### config.mk
export PLATFORM = ihp-sg13g2
export DESIGN_NAME = dt_pack
export DESIGN_NICKNAME = d
export VERILOG_FILES = /design/src/rtl/dt_pack.sv
export SDC_FILE = /design/constraint.sdc
export NUM_CORES = 1
export LEC_CHECK = 0
export ABC_AREA = 1
export BUFFER_PORTS_ARGS = -buffer_cell sg13g2_buf_1
export CORE_MARGIN = 24
export CORE_UTILIZATION = 60
export DETAILED_ROUTE_END_ITERATION = 12
export PLACE_DENSITY = 0.87
export REMOVE_ABC_BUFFERS = 1
export SLEW_MARGIN = 20
export SYNTH_ARGS = -nofsm -noshare
export SYNTH_HDL_FRONTEND = slang
export SYNTH_SLANG_ARGS = --single-unit
### constraint.sdc
create_clock -name clk -period 3.6 [get_ports clk]
set_clock_uncertainty 0.2 [all_clocks]
set_input_delay 0.54 -clock clk [delete_from_list [all_inputs] [get_ports clk]]
set_output_delay 0.54 -clock clk [all_outputs]
set_load 0.05 [all_outputs]
### src/rtl/dt_pack.sv
// Streams the distance map out of the result RAM, thresholds each pixel and packs
// 16 binary pixels MSB-first per word into the packed-image memory, with side statistics.
module dt_pack #(
  parameter int DIST_W  = 8,
  parameter int N_WORDS = 1024,
  localparam int PIX_W  = $clog2(N_WORDS * 16),
  localparam int WORD_W = $clog2(N_WORDS),
  localparam int CNT_W  = PIX_W + 1
) (
  input  logic              clk,
  input  logic              reset,
  input  logic              start,
  input  logic [DIST_W-1:0] thr,
  output logic              res_rd,
  output logic [PIX_W-1:0]  res_addr,
  input  logic [DIST_W-1:0] res_di,
  output logic              pk_wr,
  output logic [WORD_W-1:0] pk_addr,
  output logic [15:0]       pk_do,
  output logic              busy,
  output logic              done,
  output logic [DIST_W-1:0] max_dist,
  output logic [CNT_W-1:0]  obj_cnt
);

  typedef enum logic [1:0] {IDLE, RUN, FLUSH, DONE} state_t;

  localparam logic [PIX_W-1:0] LAST_PIX = PIX_W'(N_WORDS * 16 - 1);

  state_t              state, state_next;
  logic [DIST_W-1:0]   thr_q;
  logic                rd_q;
  logic [15:0]         sr;
  logic [3:0]          bit_cnt;
  logic [WORD_W-1:0]   word_cnt;
  logic                accept;
  logic                hit;

  assign accept = start && (state == IDLE || state == DONE);
  assign hit    = (res_di >= thr_q);
  assign res_rd = (state == RUN);
  assign busy   = (state == RUN) || (state == FLUSH);
  assign done   = (state == DONE);

  always_ff @(posedge clk) begin
    if (reset) state <= IDLE;
    else       state <= state_next;
  end

  // FLUSH only waits for the final word's write pulse, which is the single pk_wr seen there
  always_comb begin
    state_next = state;
    case (state)
      IDLE, DONE: if (start) state_next = RUN;
      RUN:        if (res_addr == LAST_PIX) state_next = FLUSH;
      FLUSH:      if (pk_wr) state_next = DONE;
      default:    state_next = IDLE;
    endcase
  end

  // rd_q marks cycles where res_di carries the pixel addressed one cycle earlier
  always_ff @(posedge clk) begin
    if (reset) begin
      thr_q    <= '0;
      rd_q     <= 1'b0;
      sr       <= '0;
      bit_cnt  <= '0;
      word_cnt <= '0;
      res_addr <= '0;
      pk_wr    <= 1'b0;
      pk_addr  <= '0;
      pk_do    <= '0;
      max_dist <= '0;
      obj_cnt  <= '0;
    end else begin
      pk_wr <= 1'b0;
      rd_q  <= res_rd;
      if (accept) begin
        thr_q    <= thr;
        sr       <= '0;
        bit_cnt  <= '0;
        word_cnt <= '0;
        res_addr <= '0;
        max_dist <= '0;
        obj_cnt  <= '0;
      end else begin
        if (res_rd) res_addr <= res_addr + 1'b1;
        if (rd_q) begin
          sr      <= {sr[14:0], hit};
          bit_cnt <= bit_cnt + 1'b1;
          if (res_di > max_dist) max_dist <= res_di;
          if (res_di != '0) obj_cnt <= obj_cnt + 1'b1;
          if (bit_cnt == 4'hF) begin
            pk_wr    <= 1'b1;
            pk_addr  <= word_cnt;
            pk_do    <= {sr[14:0], hit};
            word_cnt <= word_cnt + 1'b1;
          end
        end
      end
    end
  end

endmodule

# Yosys cells after proc, flatten, opt, wreduce, memory -nomap -nowiden
# Cells that the tools add are included.
word_totals:
  reg_bits: 104
  latch_bits: 0
  ramBits: 0
  romBits: 0
  input_bits: 19
  elab_cells: 46
  mem_count: 0
classes:
  n_addsub: 4
  mul: 0
  div: 0
  magnitude_cmp: 2
  n_eq_ne: 8
  shift: 0
  n_mux: 5
  bitwise: 2
  reduce_logical: 13
op_table:
  columns: ["cell", "count"]
  rows:
  - ["adder 15 x 1 -> 15 bit (second input constant)", 1]
  - ["adder 14 x 1 -> 14 bit (second input constant)", 1]
  - ["equality test 14 bit (second input constant)", 1]
  - ["adder 10 x 1 -> 10 bit (second input constant)", 1]
  - [">= comparator 8 bit", 1]
  - ["> comparator 8 bit", 1]
  - ["nonzero test 8 bit", 1]
  - ["2-to-1 mux 2 bit", 3]
  - ["one-hot mux 2 bit (3 select lines)", 1]
  - ["AND reduction 2 bit", 3]
  - ["AND reduction 3 bit", 2]
  - ["adder 4 x 1 -> 4 bit (second input constant)", 1]
  - ["equality test 2 bit (second input constant)", 2]
  - ["equality test 4 bit (second input constant)", 1]
  - ["inequality test 2 bit (second input constant)", 2]
  - ["OR reduction 2 bit", 2]
  - ["OR reduction 3 bit", 1]
  - ["equality test 2 x 1 -> 1 bit (second input constant)", 1]
  - ["logical NOT 2 bit", 1]
  - ["logical OR 1 bit", 2]
  - ["inequality test 2 x 1 -> 1 bit (second input constant)", 1]
  - ["NOT 1 bit", 2]
  - ["logical AND 1 bit", 1]
  - ["2-to-1 mux 1 bit", 1]

# Logic depth before layout (Yosys ltp)
# Gate-level depths: netlist of the first run.
depth:
  depth_word: 5
  depth_mapped: 15
  ltp_nobuf: 15

# Worst setup path after synthesis of the first run
# No wires, ideal clock.
synth_timing:
  path_type: "input-to-reg"
  startpoint: "input port res_di[1]"
  endpoint: "register max_dist[4]"
  setup_ps: 123
  arrival_ps: 1354
  required_time_ps: 3277
  path_slack_ps: 1923
  stages: 12
  path_buffers: 2
  cell_sequence: "inv_1 a21oi_1 o21ai_1 nand2_1 a21oi_1 o21ai_1 nand3_1 buf_1 buf_2 nor2_1 a21oi_1 nor2_1"
synth_via:
  elab_chain_cells: 2
synth_rtl:
  columns: ["item", "line_no", "source"]
  rows:
  - ["start: declaration", "16", "input logic [DIST_W-1:0] res_di,"]
  - ["> comparator 8 bit", "91", "if (res_di > max_dist) max_dist <= res_di;"]
  - ["AND reduction 2 bit (no source line)", null, null]
  - ["end signal: assignment", "91", null]
  - ["end: declaration", "22", "output logic [DIST_W-1:0] max_dist,"]
# No other way between the ends.
# A chain may end at the register's enable or synchronous reset.

# Worst setup path after layout of the first run
layout_timing:
  startpoint: "register rd_q"
  endpoint: "register pk_do[6]"
layout_via:
  elab_chain_cells: 1
layout_rtl:
  columns: ["item", "line_no", "source"]
  rows:
  - ["start: declaration", "32", "logic rd_q;"]
  - ["start signal: assignment", "77", "rd_q <= res_rd;"]
  - ["AND reduction 3 bit (no source line)", null, null]
  - ["end signal: assignment", "96", "pk_do <= {sr[14:0], hit};"]
  - ["end: declaration", "19", "output logic [15:0] pk_do,"]
# No other way between the ends.

==> impl_metrics.yaml, run 1 <==
power:
  pwr-share-seq_pct: 69.2
  p_switching_uw: 351
  leakage_nw: 272
  ir_drop_uv: 5800
  p_int_mw: 1.94
  p_per_area_nw_per_um2: 217
  p_clk_share_pct: 26.7
  swShare_pct: 15.3
  power_frac_comb_pct: 4.1
  power.total_mw: 2.29
yosys:
  syn_area_per_cell_um2: 15.8
  synth_mux_area_share_pct: 0
  seq_area_frac_synth_pct: 58.1
  synthXorXnorAreaFrac_pct: 0.662
  synth-seq-cells: 104
  ys_top_cells_by_area: "dfrbpq_1 58%, a21oi_1 6.6%, nor2_1 6.0%"
  netlist.area_leader.share_pct: 58.1
  synthSimpleGateAreaFrac_pct: 21.3
  synth_ff_type: "dfrbpq_1"
  mappedNetlistArea_um2: 8770
  synth_common_cells: "104 x dfrbpq_1, 76 x inv_1, 73 x nor2_1"
  synth_comb_area_leader: "simple AND/OR/NAND/NOR gates"
  syn_inst: 556
  yosys_warnings: 1
  synth_compound_area_share_pct: 12.5
  yosysMostFrequentCell: "dfrbpq_1"
  yosysTopAreaCell: "dfrbpq_1"
  yosysUniqueCellTypes: 27
floorplan:
  die_area_um2: 28500
  row_count: 31
  die_w_um: 169
  tap_cells: 0
  initial_utilization_pct: 62.1
  core_um2: 14100
  die_h_um: 169
  pin_count: 86
layout:
  area_delta_synth_final_pct: 20.7
  fillers: 620
  final_layout_size_suffix_gt1_share_pct: 5.69
  finalInstanceArea_um2: 10600
  fin_cells: 773
  fin_util_pct: 75.0
  antenna_cells: 0
  fin_nets: 786
clock_tree:
  clock-root-buffer: "buf_4"
  post_cts_resized: 0
  clock_sinks: 104
  h-tree-depth: 4
  cts_setup_buffers: 0
  clk_latency_ns: 0.34
  clockBufferDepth: 2
  cts_tree: "built"
  cts_buffers: 17
  clkSlewWorstSetupHoldPaths_ns: 0.04
  cts_hold_buf: 0
global_routing:
  grt_use_total_pct: 7.52
  grt_pass1_wl_mm: 24.7
  antenna_found_initial: 0
  grt_overflow: 0
  grt_max_degree: 17
  grt_pass1_vias: 3991
timing:
  hold_violations: 0
  setup_tns_ns: 0
  final.setup.worst_slack_ns: 1.62
  rsz0062_at_grt: "no"
  fin_hold_ws_ns: 0.0927
  min_period_ns: 1.98
  setup_viol: 0
  finalCritPeriodShare_pct: 55.0
  max-slew-margin-rel_pct: 89.6
  drv_fanout: 1
  fmax_mhz: 505
  drv_slew: 0
  worstMarginPinSlew_ns: 0.261
detailed_routing:
  num_vias: 3978
  ant_nets: 0
  drt_pass1_iterations: 4
  routed_wl_mm: 15.6
  wl_per_cell_um: 20.1
  viasPerCell: 5.15
  first_iter_violations: 250
  drc_errors: 0
critical_path:
  cp.arrival_ns: 2.00
  crit_buf_inv: 7
  required_ns: 3.62
  cp.depth: 14
  path_max_fanout: 8
  cpMaxStageDelayCell: "dfrbpq_1"
  max_stage_delay_ns: 0.27
  path_class: "flip-flop to flip-flop"
  start_kind: "flip-flop"
  cpLargestDelayFamily: "buffers and inverters"
  path_cells: "nand2_2 > inv_2 > nand2_2 > inv_4 > nand2_2 > inv_4 > nand2_2 > nor2_1 > buf_1 > buf_1 > buf_1 > buf_1 > o21ai_1 > a21oi_1"
  worstRegToRegCells: 14
  critical_path.endpoint_type: "flip-flop"
worst_hold_path:
  whs_path_depth: 2
  hold_path.class: "flip-flop to flip-flop"
job:
  cap_violations: 0
outcome:
  status: "finished with violations"
  violations: "max-fanout violations"
place:
  gp_congestion: 0.522
  dp_worst_setup_slack_ns: 1.54
  placed_cells: 748
  port_buffers: 85
  post_dp_cell_area_um2: 10100
  dp_hpwl_mm: 12.6
[power groups by stage]
stage | Combinational, mW | Sequential (mW) | Clock, mW
finish | 0.0945 | 1.59 | 0.613
floorplan | 0.0536 | 1.61 | 0
detailed placement | 0.0915 | 1.60 | 0
global route | 0.107 | 1.59 | 0.670
global placement | 0.0893 | 1.60 | 0
CTS | 0.0921 | 1.59 | 0.626
[cells by family (layout without fill, tap and decap cells)]
logic type      count (synthesis)  after routing
compound gates                118            118
xor+xnor                        4              4
buf+inv                       104            218
flops                         104            104
other cells                     1            104
simple gates                  225            225
[state kept, by name, summed over array words and instances (netlist names), 4 cells and up]
signal    flops
bit_cnt       4
max_dist      8
obj_cnt      15
pk_addr      10
pk_do        16
res_addr     14
sr           15
thr_q         8
word_cnt     10
[worst min-delay path, delay by kind of cell, from the launching register on]
kind                   cells  cell delay, ns
DFF                        1            0.17
AOI/OAI and AO/OA          1            0.05
buffers and inverters      1            0.04
[metal layers]
metal | share of wire, % | wire (µm) | track usage [%]
Metal4 | 3.2 | 490 | 0.126
Metal5 | 0.090 | 14 | 0
Metal3 | 40 | 6230 | 11.0
Metal2 | 57 | 8810 | 20.0
[cells in the final DEF, fill, tap and decap left out, types with 9 or more instances in the layout]
cell | synthesis | routed
nand2_2 | 11 | 11
and2_1 | 9 | 9
tiehi | 1 | 104
dfrbpq_1 | 104 | 104
nor2_1 | 73 | 73
o21ai_1 | 41 | 41
nand2_1 | 55 | 55
buf_8 | 0 | 16
buf_1 | 15 | 111
a22oi_1 | 12 | 12
nor3_1 | 42 | 42
nand3_1 | 11 | 11
a21oi_1 | 64 | 64
inv_1 | 76 | 84
[final timing paths]
kind,start,end,slack (ns)
worst max-delay path,rd_q,pk_do[6],1.62
worst max register to register,rd_q,pk_do[6],1.62
worst min-delay path,thr_q[0],thr_q[0],0.09
worst min register to register,thr_q[0],thr_q[0],0.09
[final cells by class]
cell class                 instances  area (µm²)  area share, %
sequential                       104        5090           48.1
multi-input combinational        347        3020           28.6
timing repair buffer             111         806           7.61
tie                              104         755           7.13
inverter                          82         468           4.42
clock buffer                      17         392           3.70
clock inverter                     8        43.5          0.412
No activity file was read; power rests on OpenSTA's default activity.
==> run 2, diff against run 1 <==
--- a/config.mk
+++ b/config.mk
@@ -8,9 +8,9 @@
 export ABC_AREA = 1
 export BUFFER_PORTS_ARGS = -buffer_cell sg13g2_buf_1
 export CORE_MARGIN = 24
-export CORE_UTILIZATION = 60
+export CORE_UTILIZATION = 56
 export DETAILED_ROUTE_END_ITERATION = 12
-export PLACE_DENSITY = 0.87
+export PLACE_DENSITY = 0.82
 export REMOVE_ABC_BUFFERS = 1
 export SLEW_MARGIN = 20
 export SYNTH_ARGS = -nofsm -noshare
==> constraint.sdc (replaced) <==
create_clock -name clk -period 1.9 [get_ports clk]
set_clock_uncertainty 0.2 [all_clocks]
set_input_delay 0.285 -clock clk [delete_from_list [all_inputs] [get_ports clk]]
set_output_delay 0.285 -clock clk [all_outputs]
set_load 0.05 [all_outputs]
==> run 2 against run 1 <==
Net effect:
- the run still ends with max-fanout violations unresolved
- flip-flop and latch count unchanged
- total power increased by 91%
- via count increased by 0.60%
- clock-buffer cell count unchanged
- critical path depth decreased by 4
- routed wire length increased by 3.4%
- global-route usage decreased by 0.15 points
- cell count increased by 2.5%
- cell area increased by 2.3%
- sequential share of layout area decreased by 1.1 points
- clock power increased by 91%
- largest cell class unchanged
- largest power group unchanged
==> impl_metrics.yaml, run 2 (synthesis results as in run 1) <==
layout:
  area_delta_synth_final_pct: 23.6
  largest_reg_flops: 16
  final_layout_size_suffix_gt1_share_pct: 5.93
  final_cell_mix: "116 x buf_1, 104 x dfrbpq_1, 104 x tiehi, 84 x inv_1, 73 x nor2_1"
  fillers: 712
  layout_commonest_cell: "buf_1"
  finalInstanceArea_um2: 10800
  fin_nets: 805
  antenna_cells: 0
  fin_cells: 792
  regMostFlops: "pk_do"
  reg_top3: "pk_do (16), obj_cnt (15), sr (15)"
worst_hold_path:
  hold_path.class: "primary input to flip-flop"
timing:
  drv_fanout: 1
  fmax_mhz: 582
  rsz0062_at_grt: "no"
  drv_slew: 0
  finalCritPeriodShare_pct: 90.4
  setup_viol: 0
  fin_hold_ws_ns: 0.0574
  max-slew-margin-rel_pct: 89.9
  hold_violations: 0
  min_period_ns: 1.72
  final.setup.worst_slack_ns: 0.182
  worstMarginPinSlew_ns: 0.253
critical_path:
  critical_path.endpoint_type: "flip-flop"
  required_ns: 1.90
  cp.arrival_ns: 1.71
  start_kind: "flip-flop"
  path_max_fanout: 8
  path_class: "flip-flop to flip-flop"
clock_tree:
  h-tree-depth: 4
  clock_sinks: 104
  cts_tree: "built"
  clk_latency_ns: 0.33
  cts_buffers: 17
  clockBufferDepth: 2
  clkSlewWorstSetupHoldPaths_ns: 0.04
  post_cts_resized: 0
  clock-root-buffer: "buf_4"
global_routing:
  grt_overflow: 0
  grt_pass1_vias: 4135
  antenna_found_initial: 0
  grt_pass1_wl_mm: 26.4
  grt_max_degree: 17
  grt_use_total_pct: 7.37
power:
  ir_drop_uv: 8810
  leakage_nw: 314
  power.total_mw: 4.37
  p_per_area_nw_per_um2: 404
floorplan:
  pin_count: 86
  row_count: 32
  initial_utilization_pct: 58.1
  die_area_um2: 30000
  core_um2: 15100
  die_w_um: 173
  tap_cells: 0
  die_h_um: 173
place:
  placed_cells: 756
  dp_worst_setup_slack_ns: 0.165
  dp_hpwl_mm: 13.2
  port_buffers: 85
  gp_congestion: 0.514
  post_dp_cell_area_um2: 10200
detailed_routing:
  drt_pass1_iterations: 4
  num_vias: 4002
  drc_errors: 0
  first_iter_violations: 205
  routed_wl_mm: 16.1
  ant_nets: 0
  viasPerCell: 5.05
  wl_per_cell_um: 20.3
outcome:
  status: "finished with violations"
  violations: "max-fanout violations"
job:
  cap_violations: 0
==> run 2: cell count changes in the layout (fill, tap and decap cells not counted), sizes merged <==
cell and delta:
buf +8, dlygate4sd3 +11
==> run 2: cell type report <==
type	instances	area [µm²]	area share (%)
flip-flops and latches	104	5090	47.0
inverters	82	468	4.32
repair buffers	130	1050	9.73
clock inverters	8	43.5	0.402
tie cells	104	755	6.97
clock buffers	17	392	3.62
multi-input cells	347	3020	27.9
==> run 2: layer usage <==
metal | wire, µm | vias up | global-route usage (%)
Metal1 | - | 2245 | -
Metal2 | 9350 | 1701 | 19.6
Metal3 | 6510 | 56 | 10.8
Metal4 | 223 | 0 | 0
Metal5 | 0 | - | 0
==> run 2: metrics by stage <==
stage | setup TNS [ns] | utilization [%]
CTS | 0 | 71.7
finish | 0 | 71.7
detailed placement | 0 | 67.7
floorplan | -15.15 | -
global route | 0 | 71.7
global placement | 0 | 67.7
==> run 2: worst max-delay path, stage by stage, from the launching register on <==
cell and delay (ns):
dfrbpq_1 0.23, inv_1 0.05, nor2_1 0.12, nor2_1 0.08
inv_1 0.06, nor2_2 0.06, nor2_1 0.20, inv_2 0.13
buf_1 0.17, buf_1 0.18, a21oi_1 0.11
==> run 2: path summary, 6_finish.rpt <==
kind,start,endpoint,slack (ns),depth (start not counted)
min,res_di[1],max_dist[1],0.06,5
max reg2reg,state[1],sr[6],0.18,10
max,state[1],sr[6],0.18,10
min reg2reg,sr[14],pk_do[15],0.09,2
==> run 2: what timing repair did <==
item / 4_1_cts / 5_1_grt
hold endpoints to repair: 14 / 0
hold buffers: 11 / 0
setup buffers: 0 / 0
==> run 2: where the power goes <==
group | switching [mW] | internal, mW
sequential | 0.0131 | 2.99
clock | 0.518 | 0.647
combinational | 0.144 | 0.0559
==> run 3, diff against run 2 <==
--- a/config.mk
+++ b/config.mk
@@ -8,9 +8,9 @@
 export ABC_AREA = 1
 export BUFFER_PORTS_ARGS = -buffer_cell sg13g2_buf_1
 export CORE_MARGIN = 24
-export CORE_UTILIZATION = 56
+export CORE_UTILIZATION = 60
 export DETAILED_ROUTE_END_ITERATION = 12
-export PLACE_DENSITY = 0.82
+export PLACE_DENSITY = 0.87
 export REMOVE_ABC_BUFFERS = 1
 export SLEW_MARGIN = 20
 export SYNTH_ARGS = -nofsm -noshare
==> constraint.sdc (replaced) <==
create_clock -name clk -period 2.15 [get_ports clk]
set_clock_uncertainty 0.2 [all_clocks]
set_input_delay 0.3225 -clock clk [delete_from_list [all_inputs] [get_ports clk]]
set_output_delay 0.3225 -clock clk [all_outputs]
set_load 0.05 [all_outputs]
==> run 3 against run 2 <==
Net effect:
- the run still ends with max-fanout violations unresolved
- total power shrank 12%
- routed wire length shrank 1.8%
- combinational power shrank 16%
- die area shrank 4.8%
- worst setup slack gained 0.22 ns
- cell count shrank 0.63%
- first-iteration DRC count grew 27%
- via count grew 0.25%
- non-clock buffer count shrank 5
- register-to-register slack gained 0.25 ns
- critical endpoint is now obj_cnt[10]
- highest routed layer is now Metal5
==> impl_metrics.yaml, run 3 (synthesis results as in run 1) <==
clock_tree:
  clk_latency_ns: 0.34
  clkSlewWorstSetupHoldPaths_ns: 0.04
  cts_buffers: 17
  h-tree-depth: 4
  post_cts_resized: 0
  cts_setup_buffers: 0
  cts_tree: "built"
  clockBufferDepth: 2
  clock-root-buffer: "buf_4"
  cts_hold_buf: 7
  clock_sinks: 104
critical_path:
  start_kind: "primary input"
  required_ns: 2.17
  critical_path.endpoint_type: "flip-flop"
  max_stage_delay_ns: 0.36
  path_max_fanout: 7
  path_class: "primary input to flip-flop"
  path_cells: "dlygate4sd3_1 > buf_1 > inv_1 > nand3_1 > nor3_1 > nor2_2 > nand2_2 > nor2b_2 > nand2_2 > nor3_2 > nand2_1 > nor2_1 > nor3_1"
  cp.arrival_ns: 1.76
  cpLargestDelayFamily: "simple AND/OR/NAND/NOR gates"
  crit_buf_inv: 3
  cpMaxStageDelayCell: "dlygate4sd3_1"
layout:
  antenna_cells: 0
  fin_nets: 800
  multi_input_area_um2: 3020
  final_layout_size_suffix_gt1_share_pct: 5.72
  reg_top3: "pk_do (16), obj_cnt (15), sr (15)"
  regMostFlops: "pk_do"
  area_delta_synth_final_pct: 22.6
  largest_reg_flops: 16
  fin_util_pct: 76.1
  fin_cells: 787
  fillers: 622
  finalInstanceArea_um2: 10700
  ff_latch_area_um2: 5090
  final_cell_mix: "117 x buf_1, 104 x dfrbpq_1, 104 x tiehi, 84 x inv_1, 73 x nor2_1"
  layout_commonest_cell: "buf_1"
timing:
  fmax_mhz: 573
  rsz0062_at_grt: "no"
  drv_slew: 0
  worstMarginPinSlew_ns: 0.257
  hold_violations: 0
  drv_fanout: 1
  setup_viol: 0
  max-slew-margin-rel_pct: 89.8
  final.setup.worst_slack_ns: 0.406
  min_period_ns: 1.74
  finalCritPeriodShare_pct: 81.1
power:
  power.total_mw: 3.86
  ir_drop_uv: 7090
  p_per_area_nw_per_um2: 359
  leakage_nw: 262
place:
  gp_congestion: 0.525
  dp_worst_setup_slack_ns: 0.326
  dp_hpwl_mm: 12.9
  port_buffers: 85
  placed_cells: 755
  post_dp_cell_area_um2: 10200
floorplan:
  die_w_um: 169
  core_um2: 14100
  row_count: 31
  initial_utilization_pct: 62.1
  pin_count: 86
  tap_cells: 0
  die_h_um: 169
  die_area_um2: 28500
detailed_routing:
  drt_pass1_iterations: 4
  ant_nets: 0
  wl_per_cell_um: 20.1
  routed_wl_mm: 15.8
  drc_errors: 0
  viasPerCell: 5.10
  num_vias: 4012
  first_iter_violations: 260
worst_hold_path:
  hold_path.class: "primary input to flip-flop"
outcome:
  status: "finished with violations"
  violations: "max-fanout violations"
global_routing:
  grt_use_total_pct: 7.61
  grt_pass1_wl_mm: 25.2
  grt_max_degree: 17
  grt_overflow: 0
  grt_pass1_vias: 4027
  antenna_found_initial: 0
job:
  cap_violations: 0
[run 3: through the flow]
step	setup TNS, ns	hold slack (ns)
3_3_place_gp	0	0.0750
4_1_cts	0	0.00154
3_5_place_dp	0	0.0844
6_report	0	0.00330
5_1_grt	0	0.00251
2_1_floorplan	-8.40	0.0680
[run 3: worst paths after layout]
path                            startpoint  depth (start not counted)  slack, ns           to
worst max-delay path             res_di[7]                         13       0.41  obj_cnt[10]
worst min-delay path                thr[7]                          3      0.003     thr_q[7]
worst min register to register  pk_addr[0]                          2       0.09   pk_addr[0]
worst max register to register        rd_q                         12       0.43    pk_do[13]
[run 3: layer usage]
layer / wire, µm / share of wire, % / GRT usage, %
Metal4: 434 / 2.7 / 0.110
Metal2: 8930 / 57 / 20.4
Metal3: 6420 / 41 / 11.0
Metal5: 11 / 0.070 / 0
[run 3: final cells by class]
class / count / share of cell area (%)
Clock buffer: 17 / 3.65
Inverter: 82 / 4.36
Sequential cell: 104 / 47.4
Clock inverter: 8 / 0.405
Multi-Input combinational cell: 347 / 28.1
Tie cell: 104 / 7.02
Timing Repair Buffer: 125 / 9.05
[run 3: power by group]
part / total, mW / internal [mW] / switching, mW
clock network: 1.03 / 0.573 / 0.458
registers: 2.66 / 2.64 / 0.0117
logic: 0.169 / 0.0441 / 0.125
[run 3: worst min-delay path, stage by stage]
cell	delay (ns)
buf_1	0.06
o21ai_1	0.09
a21oi_1	0.03
